[config.mk]
export PLATFORM = asap7
export DESIGN_NAME = music_player_mcu
export DESIGN_NICKNAME = d
export VERILOG_FILES = /design/src/rtl/music_player_mcu.sv
export SDC_FILE = /design/constraint.sdc
export NUM_CORES = 1
export LEC_CHECK = 0
export BUFFER_PORTS_ARGS = -buffer_cell BUFx4_ASAP7_75t_R
export CORE_MARGIN = 2
export CORE_UTILIZATION = 44
export CORNER = BC
export DETAILED_ROUTE_END_ITERATION = 10
export GPL_ROUTABILITY_DRIVEN = 1
export PLACE_DENSITY = 0.69
export SETUP_SLACK_MARGIN = 20.0
export SYNTH_ARGS = -nofsm -noshare
export SYNTH_HDL_FRONTEND = slang
export SYNTH_SLANG_ARGS = --single-unit
[constraint.sdc]
# times in ps, capacitances in fF
create_clock -name clk -period 150 [get_ports clk]
set_clock_uncertainty 15 [all_clocks]
set_input_delay 0 -clock clk [delete_from_list [all_inputs] [get_ports clk]]
set_output_delay 0 -clock clk [all_outputs]
set_load 1 [all_outputs]
[src/rtl/music_player_mcu.sv]
// music_player_mcu: playback sequencer for the music player.
// Turns debounced front-panel pulses (play_pause, next) and the song reader's
// song_done pulse into the play level and the one-cycle reset_play pulse, and
// owns the current song index (manual skip, auto-advance, repeat, wrap).
//
// Ports:
//   clk         system clock, rising edge
//   reset       asynchronous active-low reset
//   play_pause  1-cycle pulse, toggles playing/paused
//   next        1-cycle pulse, skip to next song (always lands paused)
//   song_done   1-cycle pulse, current song finished
//   repeat_en   level, replay current song on song_done
//   play        level, song reader may advance notes
//   reset_play  1-cycle pulse, clears song reader / note player position
//   song        current song index, 0..SONG_NUM-1
module music_player_mcu #(
  parameter int SONG_NUM = 4,
  parameter int SONG_W   = 2
) (
  input  logic              clk,
  input  logic              reset,
  input  logic              play_pause,
  input  logic              next,
  input  logic              song_done,
  input  logic              repeat_en,
  output logic              play,
  output logic              reset_play,
  output logic [SONG_W-1:0] song
);

  typedef enum logic [2:0] {
    S_RESET = 3'd0,
    S_PAUSE = 3'd1,
    S_PLAY  = 3'd2,
    S_NEXT  = 3'd3,
    S_AUTO  = 3'd4
  } state_t;

  localparam logic [SONG_W-1:0] LAST = SONG_W'(SONG_NUM - 1);

  state_t            state;
  logic              auto_resume;  // AUTO exits to PLAY when set, else PAUSE
  logic [SONG_W-1:0] song_wrap;

  // Explicit compare against the last index so non-power-of-two counts wrap.
  assign song_wrap = (song == LAST) ? '0 : song + SONG_W'(1);

  always_ff @(posedge clk or negedge reset) begin
    if (!reset) begin
      state       <= S_RESET;
      play        <= 1'b0;
      reset_play  <= 1'b0;
      song        <= '0;
      auto_resume <= 1'b0;
    end else begin
      case (state)
        S_RESET: begin
          state      <= S_PAUSE;
          play       <= 1'b0;
          reset_play <= 1'b1;
        end
        S_PAUSE: begin
          reset_play <= 1'b0;
          play       <= 1'b0;
          if (next) begin
            state      <= S_NEXT;
            reset_play <= 1'b1;
            song       <= song_wrap;
          end else if (play_pause) begin
            state <= S_PLAY;
            play  <= 1'b1;
          end
        end
        S_PLAY: begin
          reset_play <= 1'b0;
          if (next) begin
            state      <= S_NEXT;
            play       <= 1'b0;
            reset_play <= 1'b1;
            song       <= song_wrap;
          end else if (song_done) begin
            // Song index is updated on entry so it is valid alongside reset_play.
            state      <= S_AUTO;
            play       <= 1'b0;
            reset_play <= 1'b1;
            if (repeat_en) begin
              auto_resume <= 1'b1;
            end else if (song == LAST) begin
              song        <= '0;
              auto_resume <= 1'b0;  // end of album: stop
            end else begin
              song        <= song + SONG_W'(1);
              auto_resume <= 1'b1;
            end
          end else if (play_pause) begin
            state <= S_PAUSE;
            play  <= 1'b0;
          end
        end
        S_NEXT: begin
          state      <= S_PAUSE;
          play       <= 1'b0;
          reset_play <= 1'b0;
        end
        S_AUTO: begin
          state      <= auto_resume ? S_PLAY : S_PAUSE;
          play       <= auto_resume;
          reset_play <= 1'b0;
        end
        default: begin
          // Illegal encoding: park paused and clear downstream position.
          state      <= S_PAUSE;
          play       <= 1'b0;
          reset_play <= 1'b1;
        end
      endcase
    end
  end

endmodule

==> flow_summary_export.csv, run 1 <==
group,metric,value,unit
drt,detail_route.iter0.violations,1,
pwr,leakagePower,6.90,nW
timing,drv_slew,0,
placement,placement.cell_area,10.2,um^2
worst_setup_path,critical_path_class,"reg2reg",
drt,routed-via-count,643,
placement,placement.setup.worst_slack,-6.00,ps
timing,max_slew.worst_pin.slew,27.5,ps
hold_path,hold_end,"state[2]",
worst_setup_path,flop2flop_setup_slack,-8,ps
clock_tree,tritoncts,"done",
timing,maxSlewHeadroom,91.4,%
clock_tree,clockRootBuffer,"BUFx2",
hold_path,hp-start,"next",
timing,fin_crit_sh,105,%
drt,wl_m4,10,um
global_route,vias_in_the_first_global_route,614,
worst_setup_path,reg2reg_depth,5,
pwr,switching_power_as_a_share_of_total_power,33.2,%
global_route,grt.overflow.total,0,
pwr,power.clock.fraction,12.2,%
layout,filler_cell_count,92,
layout,final_nets,101,
synthesis,synthesis.area,7.42,um^2
outcome,failed_checks,"negative setup slack",
timing,finalCriticalPeriod,158,ps
floorplan,floorplan.rows,14,
worst_setup_path,critPathMaxStageDelay,43,ps
layout,syn_to_final_growth,55.4,%
floorplan,die-height,8.11,um
drt,post-route-drc-count,0,
drt,wl_m3,77,um
synthesis,postSynthRegisterBits,8,
clock_tree,cts.path.max_buffers,2,
worst_setup_path,critical-path-slowest-cell,"DFFASRHQNx1",
global_route,grt_max_degree,9,
drt,route.layer.m2.wl,62,um
placement,gp_congestion,0.514,
placement,port-buffer-count,9,
floorplan,initial_utilization,48.5,%
drt,routed_wirelength,166,um
clock_tree,cts_htree_levels,1,
worst_setup_path,reg2reg_to,"song[1]",
layout,fin_area,11.5,um^2
pwr,vdd_ir_drop_max,7.42,mV
worst_setup_path,startpoint_type,"flip-flop",
worst_setup_path,timing.critical_path.fanout_max,7,
pwr,power.combinational.fraction,57.7,%
layout,drive_gt1_share,50.5,%
floorplan,fp.dieArea,65.7,um^2
layout,n_diodes,0,
global_route,global_route.usage.total,3.29,%
layout,fin_util,75.3,%
drt,drt-wirelength-per-cell,1.37,um
timing,postLayoutSetupSlackWorst,-7.93,ps
outcome,run_status,"complete, but fails checks",
clock_tree,numCtsBuffers,3,
drt,drt_pre_antenna_iters,3,
timing,final.setup.tns,-28.6,ps
pwr,power_per_cell_area,38700,mW/mm^2
timing,fin_hold_ws,1.58,ps
drt,antenna_violating_nets_post_route,0,
timing,finalSetupViolCount,6,
global_route,wire_length_of_the_first_global_routing_pass,271,um
floorplan,die_w,8.11,um
synthesis,synthDistinctLibCells,21,
run,drv_cap,0,
worst_setup_path,worst_path_cell_trace,"BUFx6f > INVx5 > AND4x2 > AO21x1 > XNOR2x2",
layout,multi_input_gate_area_in_the_final_layout,3.53,um^2
pwr,internal_power_of_the_cells,0.298,mW
synthesis,syn-instance-count,57,
worst_setup_path,endpoint_kind,"flip-flop",
hold_path,worst_hold_path.num_cells,4,
hold_path,hold_path.class,"in2reg",
floorplan,num_io_pins,10,
timing,grt_setup_unrepaired,"yes",
worst_setup_path,worst_ep_arrival_time,157,ps
floorplan,core-area,15.3,um^2
pwr,p_switching,0.148,mW
synthesis,syn_area_per_cell,0.130,um^2
timing,final_hold_violation_count,0,
worst_setup_path,required,149,ps
placement,dp.final_hpwl,120,um
worst_setup_path,critical_path.reg2reg.startpoint,"state[1]",
drt,vias_per_cell,5.31,
clock_tree,cts.reportedPaths.clkPinSlew,12,ps
synthesis,synth_seq_area_share,40.9,%
layout,layout.area.seq,3.03,um^2
timing,fmax,6330,MHz
clock_tree,clock_latency,28,ps
clock_tree,cts_num_sinks,8,
synthesis,synth_warnings,1,
pwr,seq_power_share,30.1,%
## sequential cells by signal, summed over array words and instances, names as in the netlist
| name | count |
|---|---|
| play | 1 |
| auto_resume | 1 |
| state | 3 |
| song | 2 |
| reset_play | 1 |
## power groups by stage
stage          clock network (mW)  registers, mW  logic (mW)
4_1_cts                    0.0550          0.135       0.256
5_1_grt                    0.0589          0.136       0.267
6_report                   0.0547          0.134       0.257
2_1_floorplan                   0          0.135       0.159
3_5_place_dp                    0          0.136       0.244
3_3_place_gp                    0          0.135       0.243
## worst max path at each step
stage	startpoint	end	slack [ps]	depth (start not counted)
floorplan	state[1]	song[1]	-3	5
detailed placement	state[1]	song[1]	-6	5
CTS	state[1]	song[1]	-8	5
finish	state[1]	song[1]	-8	5
global route	state[1]	song[1]	-11	5
global placement	state[0]	auto_resume	-5	5
## critical path, delay by kind of cell, from the launching register on
kind	cells	cell delay, ps
compound gates	1	15
xor+xnor	1	21
buf+inv	2	26
flops	1	43
simple gates	1	23
## final cells by class
cell class                 instances  area share [%]
sequential                         8            26.3
inverter                          12            6.07
tap                               28            7.08
tie                                8            3.03
timing repair buffer              29            25.0
clock buffer                       3            1.90
multi-input combinational         33            30.6
## stage by stage
stage | instances | total power, mW
after global routing | 121 | 0.462
after CTS | 119 | 0.445
after global placement | 106 | 0.379
after detailed placement | 106 | 0.380
after floorplan | 64 | 0.294
final | 121 | 0.446
## kinds of logic (layout without fill, tap and decap cells)
| kind of cell | count (synthesis) | in the layout | share of synthesized area (%) |
|---|---|---|---|
| compound gates | 13 | 13 | 17.5 |
| xor+xnor | 2 | 2 | 4.32 |
| buf+inv | 15 | 44 | 13.4 |
| flops | 8 | 8 | 40.9 |
| other cells | 1 | 8 | 0.589 |
| simple gates | 18 | 18 | 23.4 |
## synth_stat cells, drive strengths merged
cell	instances	area, um^2
AND3	5	0.437
OR4	1	0.102
OA211	2	0.233
OR3	3	0.262
OA21	1	0.102
AND2	2	0.175
AO21	7	0.612
OR5	1	0.117
AO32	2	0.233
INV	12	0.612
OAI21	1	0.117
DFFASRHQN	8	3.03
AND5	1	0.117
AND4	3	0.350
NOR2	2	0.175
TIEHI	1	0.0437
BUF	3	0.379
XNOR2	2	0.321
## routing by layer
metal | vias to the layer above | part of all wire (%) | global-route usage (%)
M5 | 0 | 9.6 | 3.36
M3 | 28 | 46 | 5.94
M4 | 8 | 6.0 | 0.676
M2 | 347 | 37 | 6.33
M7 | - | 0 | 0
M1 | 260 | - | -
M6 | 0 | 0 | 0
## placed cells by master, fill, tap and decap left out, types with 2 or more instances in the layout
master	count
INVx5	2
AND2x2	2
AO32x1	2
DFFASRHQNx1	8
OA211x2	2
AND3x1	5
AND4x2	3
BUFx3	5
TIEHIx1	8
BUFx6f	6
XNOR2x2	2
AO21x1	7
BUFx2	12
NOR2x1	2
OR3x1	3
INVx1	8
BUFx4	9
## what timing repair did
action / CTS / global route
endpoints found under the hold margin: 12 / 0
cloned: 0 / 0
hold buffers: 9 / 0
setup buffers: 1 / 2
endpoints found under the setup margin: 8 / 8
resized for setup: 6 / 1
pin swaps: 5 / 1
No activity file was read; power rests on OpenSTA's default activity.
==> run 2: changes to the inputs <==
==> constraint.sdc (replaced) <==
# times in ps, capacitances in fF
create_clock -name clk -period 150 [get_ports clk]
set_clock_uncertainty 15 [all_clocks]
set_input_delay 7.5 -clock clk [delete_from_list [all_inputs] [get_ports clk]]
set_output_delay 7.5 -clock clk [all_outputs]
set_load 1 [all_outputs]
==> run 2 against run 1 <==
  * Design area shrank 1.3%
  * Sequential power is essentially flat
  * Die area is the same
  * Global-route usage is essentially flat
  * Critical path type unchanged
  * Sequential cell count is the same
  * Sequential share of layout area grew 0.34 points
  * Worst setup slack lost 0.11 ps
  * Via count grew 1.9%
  * Utilization shrank 0.95 points
  * Combinational power is essentially flat
  * Wire length shrank 1.8%
  * The run still ends with negative setup slack unresolved
  * First-iteration DRC count grew to 11 times the previous value
==> flow_summary_export.csv, run 2 (synthesis results as in run 1) <==
group,metric,value,unit
drt,antenna_violating_nets_post_route,0,
floorplan,die_w,8.11,um
global_route,vias_in_the_first_global_route,611,
timing,finalSetupViolCount,6,
outcome,failed_checks,"negative setup slack",
floorplan,num_io_pins,10,
drt,route.layer.m2.wl,62,um
placement,placement.setup.worst_slack,-6.00,ps
clock_tree,tritoncts,"done",
timing,fin_hold_ws,5.60,ps
worst_setup_path,timing.critical_path.fanout_max,7,
worst_setup_path,worst_ep_arrival_time,157,ps
worst_setup_path,critical_path_class,"reg2reg",
layout,drive_gt1_share,49.5,%
drt,wl_m3,75,um
clock_tree,clockRootBuffer,"BUFx2",
placement,dp.final_hpwl,120,um
floorplan,fp.dieArea,65.7,um^2
placement,gp_congestion,0.514,
worst_setup_path,endpoint_kind,"flip-flop",
clock_tree,cts.reportedPaths.clkPinSlew,12,ps
clock_tree,cts_num_sinks,8,
timing,final_hold_violation_count,0,
clock_tree,cts_htree_levels,1,
placement,placement.cell_area,10.2,um^2
drt,drt_pre_antenna_iters,2,
timing,fin_crit_sh,105,%
worst_setup_path,required,149,ps
drt,routed-via-count,655,
worst_setup_path,startpoint_type,"flip-flop",
layout,syn_to_final_growth,53.4,%
drt,vias_per_cell,5.50,
hold_path,hold_path.class,"in2reg",
pwr,vdd_ir_drop_max,7.08,mV
timing,grt_setup_unrepaired,"yes",
layout,reg_top3,"state: 3 flops, song: 2 flops",
run,drv_cap,0,
clock_tree,numCtsBuffers,3,
layout,largest_register,"state",
layout,layout.cells.most_common_list,"BUFx2 (10), BUFx4 (9), INVx1 (8), DFFASRHQNx1 (8), TIEHIx1 (8)",
floorplan,initial_utilization,48.5,%
global_route,grt.overflow.total,0,
pwr,leakagePower,6.81,nW
floorplan,die-height,8.11,um
outcome,run_status,"complete, but fails checks",
drt,drt-wirelength-per-cell,1.37,um
layout,flip_flop_count_of_the_largest_register_after_layout,3,
placement,port-buffer-count,9,
drt,detail_route.iter0.violations,11,
timing,fmax,6330,MHz
layout,final_nets,99,
drt,post-route-drc-count,0,
timing,postLayoutSetupSlackWorst,-8.03,ps
timing,maxSlewHeadroom,91.4,%
pwr,fin_total_pwr,0.445,mW
floorplan,core-area,15.3,um^2
timing,max_slew.worst_pin.slew,27.5,ps
global_route,grt_max_degree,9,
timing,finalCriticalPeriod,158,ps
global_route,global_route.usage.total,3.28,%
global_route,wire_length_of_the_first_global_routing_pass,272,um
clock_tree,clock_latency,28,ps
layout,fin_area,11.4,um^2
clock_tree,cts.path.max_buffers,2,
drt,wl_m4,10,um
pwr,power_per_cell_area,39100,mW/mm^2
layout,most_common_cell_after_layout_fill_and_taps_aside,"BUFx2",
layout,n_diodes,0,
drt,routed_wirelength,163,um
floorplan,floorplan.rows,14,
timing,drv_slew,0,
run 2: changes by cell type in the layout (fill, tap and decap cells not counted), sizes merged:
| cell | change |
|---|---|
| BUF | -2 |
run 2: final timing paths:
check | slack [ps] | cells after the start | from | endpoint
hold reg to reg | 36 | 2 | play | play
hold / removal | 6 | 4 | song_done | state[2]
max in group asynchronous | 95 | 5 | reset | song[0]
setup reg to reg | -8 | 5 | state[1] | song[1]
setup / recovery | -8 | 5 | state[1] | song[1]
min in group asynchronous | 12 | 5 | reset | state[0]
run 2: worst max-delay path, cell delays in order, from the launching register on:
cell and delay, ps:
DFFASRHQNx1 43, BUFx6f 18, INVx5 7, AND4x2 23
AO21x1 15, XNOR2x2 21
run 2: cell type report:
class / count / area (um^2)
sequential: 8 / 3.03
tap: 28 / 0.816
multi-input combinational: 33 / 3.53
clock buffer: 3 / 0.219
timing repair buffer: 27 / 2.74
fill: 94 / 3.92
inverter: 12 / 0.700
tie: 8 / 0.350
run 2: metrics by stage:
| step | std cells | setup TNS [ps] | util (%) |
|---|---|---|---|
| floorplan | 64 | -5.53 | - |
| global placement | 106 | -13.5 | 66.5 |
| detailed placement | 106 | -18.7 | 66.5 |
| CTS | 117 | -27.2 | 73.1 |
| global route | 119 | -49.9 | 74.4 |
| finish | 119 | -29.9 | 74.4 |
run 2: what timing repair did:
action                                  CTS  global route
endpoints found under the setup margin    8             8
hold buffers                              7             0
endpoints found under the hold margin    10             0
gates resized for setup                   6             1
setup buffers                             1             2
gates cloned                              0             0
pin swaps                                 5             1
run 2: per-layer routing:
layer	part of all wire, %	track usage, %	vias to the layer above
M4	6.1	0.676	8
M1	-	-	256
M3	46	5.89	32
M7	0	0	-
M5	9.2	3.23	0
M2	38	6.44	359
M6	0	0	0
run 2: where the power goes:
group | switching (mW) | total [mW] | internal, mW | leakage [nW]
Clock | 0.0275 | 0.0543 | 0.0268 | 0.130
Sequential | 0.0173 | 0.134 | 0.117 | 0.923
Combinational | 0.103 | 0.257 | 0.153 | 5.76
==> run 3: changes to the inputs <==
- CTS_BUF_LIST: not set -> BUFx8_ASAP7_75t_R
==> run 3 against run 2 <==
  * Final cell count unchanged
  * Worst hold slack worse by 2.5 ps
  * The run still ends with negative setup slack unresolved
  * Die area is the same
  * Maximum frequency increased by 1.1%
  * Global-route usage about the same
  * Highest routed layer unchanged
  * Sequential power barely moved
  * Sequential cell count stayed put
  * Sequential share of layout area decreased by 0.60 points
  * Total power rose by 17%
  * Combinational power is 4% higher
  * Critical path depth unchanged
==> flow_summary_export.csv, run 3 (synthesis results as in run 1) <==
group,metric,value,unit
outcome,run_status,"complete, but fails checks",
outcome,failed_checks,"negative setup slack",
pwr,leakagePower,7.01,nW
timing,final_hold_violation_count,0,
worst_setup_path,startpoint_type,"flip-flop",
worst_setup_path,reg2reg_depth,5,
timing,max_slew.worst_pin.slew,27.1,ps
layout,reg_top3,"state: 3 flops, song: 2 flops",
pwr,p_switching,0.155,mW
drt,post-route-drc-count,0,
layout,flip_flop_count_of_the_largest_register_after_layout,3,
pwr,power.combinational.fraction,51.4,%
pwr,seq_power_share,25.4,%
timing,finalCriticalPeriod,156,ps
clock_tree,tritoncts,"done",
layout,syn_to_final_growth,57.0,%
placement,port-buffer-count,9,
worst_setup_path,required,153,ps
layout,final_nets,99,
layout,drive_gt1_share,49.5,%
drt,drt-wirelength-per-cell,1.45,um
placement,placement.setup.worst_slack,-6.00,ps
layout,largest_register,"state",
floorplan,die_w,8.11,um
global_route,wire_length_of_the_first_global_routing_pass,271,um
pwr,switching_power_as_a_share_of_total_power,29.7,%
clock_tree,numCtsBuffers,3,
worst_setup_path,flop2flop_setup_slack,-6,ps
timing,fin_hold_ws,3.06,ps
floorplan,die-height,8.11,um
global_route,grt.overflow.total,0,
clock_tree,cts_htree_levels,1,
pwr,power_per_cell_area,44800,mW/mm^2
worst_setup_path,timing.critical_path.fanout_max,7,
timing,fin_crit_sh,104,%
worst_setup_path,critPathMaxStageDelay,42,ps
pwr,power.clock.fraction,23.2,%
clock_tree,cts.path.max_buffers,2,
layout,fin_util,76.1,%
timing,final.setup.tns,-22.6,ps
placement,gp_congestion,0.514,
timing,postLayoutSetupSlackWorst,-6.36,ps
pwr,fin_total_pwr,0.522,mW
worst_setup_path,critical-path-slowest-cell,"DFFASRHQNx1",
worst_setup_path,cp_top_family,"flip-flops",
drt,wl_m3,82,um
layout,fin_area,11.6,um^2
timing,grt_setup_unrepaired,"yes",
worst_setup_path,endpoint_kind,"flip-flop",
drt,detail_route.iter0.violations,13,
drt,drt_pre_antenna_iters,2,
floorplan,floorplan.rows,14,
floorplan,core-area,15.3,um^2
layout,layout.cells.most_common_list,"INVx1 (8), DFFASRHQNx1 (8), TIEHIx1 (8), BUFx4 (8)",
worst_setup_path,timing.critical_path.depth,5,
placement,dp.final_hpwl,120,um
drt,antenna_violating_nets_post_route,0,
timing,finalSetupViolCount,5,
pwr,internal_power_of_the_cells,0.367,mW
timing,maxSlewHeadroom,91.5,%
worst_setup_path,critical_path_class,"reg2reg",
placement,post-place-cells,106,
drt,vias_per_cell,5.45,
worst_setup_path,reg2reg_to,"song[1]",
clock_tree,cts.reportedPaths.clkPinSlew,8,ps
hold_path,hold_path.class,"in2reg",
worst_setup_path,crit_path_start,"state[1]",
layout,layoutNonFillerInstCount,119,
worst_setup_path,worst_path_cell_trace,"BUFx6f > INVx5 > AND4x2 > AO21x1 > XNOR2x2",
timing,fmax,6400,MHz
global_route,global_route.usage.total,3.24,%
worst_setup_path,crit_end,"song[1]",
drt,routed_wirelength,172,um
drt,routed-via-count,649,
global_route,vias_in_the_first_global_route,594,
run,drv_cap,0,
drt,wl_m4,10,um
pwr,vdd_ir_drop_max,9.16,mV
clock_tree,clock_latency,31,ps
clock_tree,cts_num_sinks,8,
global_route,grt_max_degree,9,
worst_setup_path,critical_path.reg2reg.startpoint,"state[1]",
floorplan,fp.dieArea,65.7,um^2
layout,n_diodes,0,
worst_setup_path,worst_ep_arrival_time,159,ps
placement,placement.cell_area,10.2,um^2
floorplan,num_io_pins,10,
floorplan,initial_utilization,48.5,%
timing,drv_slew,0,
layout,filler_cell_count,93,
drt,route.layer.m2.wl,66,um
clock_tree,clockRootBuffer,"BUFx8",
worst_setup_path,crit_buf_inv,2,
-- run 3: cell types whose count changed in the layout (fill, tap and decap cells not counted) --
| cell | before | now |
|---|---|---|
| BUFx2 | 10 | 7 |
| BUFx3 | 5 | 6 |
| BUFx4 | 9 | 8 |
| BUFx4f | 0 | 1 |
| BUFx6f | 6 | 5 |
| BUFx8 | 0 | 3 |
-- run 3: worst min path at each step --
stage                          from  depth (start not counted)     endpoint  slack, ps
after floorplan               reset                          0  auto_resume        -24
after global placement        reset                          1         play         -2
after detailed placement      reset                          1         play         -2
after CTS                 song_done                          4     state[2]          2
after global routing      repeat_en                          3  auto_resume          3
final                     song_done                          4     state[2]          3
-- run 3: area by class of cell --
type / instances / area [um^2] / area share, %
multi-input cells: 33 / 3.53 / 30.3
tie cells: 8 / 0.350 / 3.00
repair buffers: 27 / 2.70 / 23.2
flip-flops and latches: 8 / 3.03 / 26.0
clock buffers: 3 / 0.525 / 4.51
inverters: 12 / 0.700 / 6.01
well taps: 28 / 0.816 / 7.01
-- run 3: power by group through the flow --
| stage | Combinational, mW | Clock [mW] | Sequential (mW) |
|---|---|---|---|
| after global routing | 0.278 | 0.126 | 0.134 |
| after detailed placement | 0.244 | 0 | 0.136 |
| after floorplan | 0.159 | 0 | 0.135 |
| final | 0.268 | 0.121 | 0.133 |
| after global placement | 0.243 | 0 | 0.135 |
| after CTS | 0.254 | 0.121 | 0.135 |
-- run 3: timing repair --
item	CTS	global route
resized for setup	6	2
endpoints found under the setup margin	8	10
pin swaps	5	1
hold buffers	7	0
endpoints found under the hold margin	10	0
setup buffers	1	2
-- run 3: per-layer routing --
metal  up-vias  global-route usage (%)  part of all wire (%)
M7           -                       0                     0
M5           0                    2.49                   7.6
M3          30                    6.03                    48
M2         353                    6.55                    38
M1         256                       -                     -
M6           0                       0                     0
M4          10                   0.860                   5.8
-- run 3: worst min-delay path, stage by stage --
cell	delay, ps
BUFx4	17
INVx1	9
OR5x1	19
INVx1	7
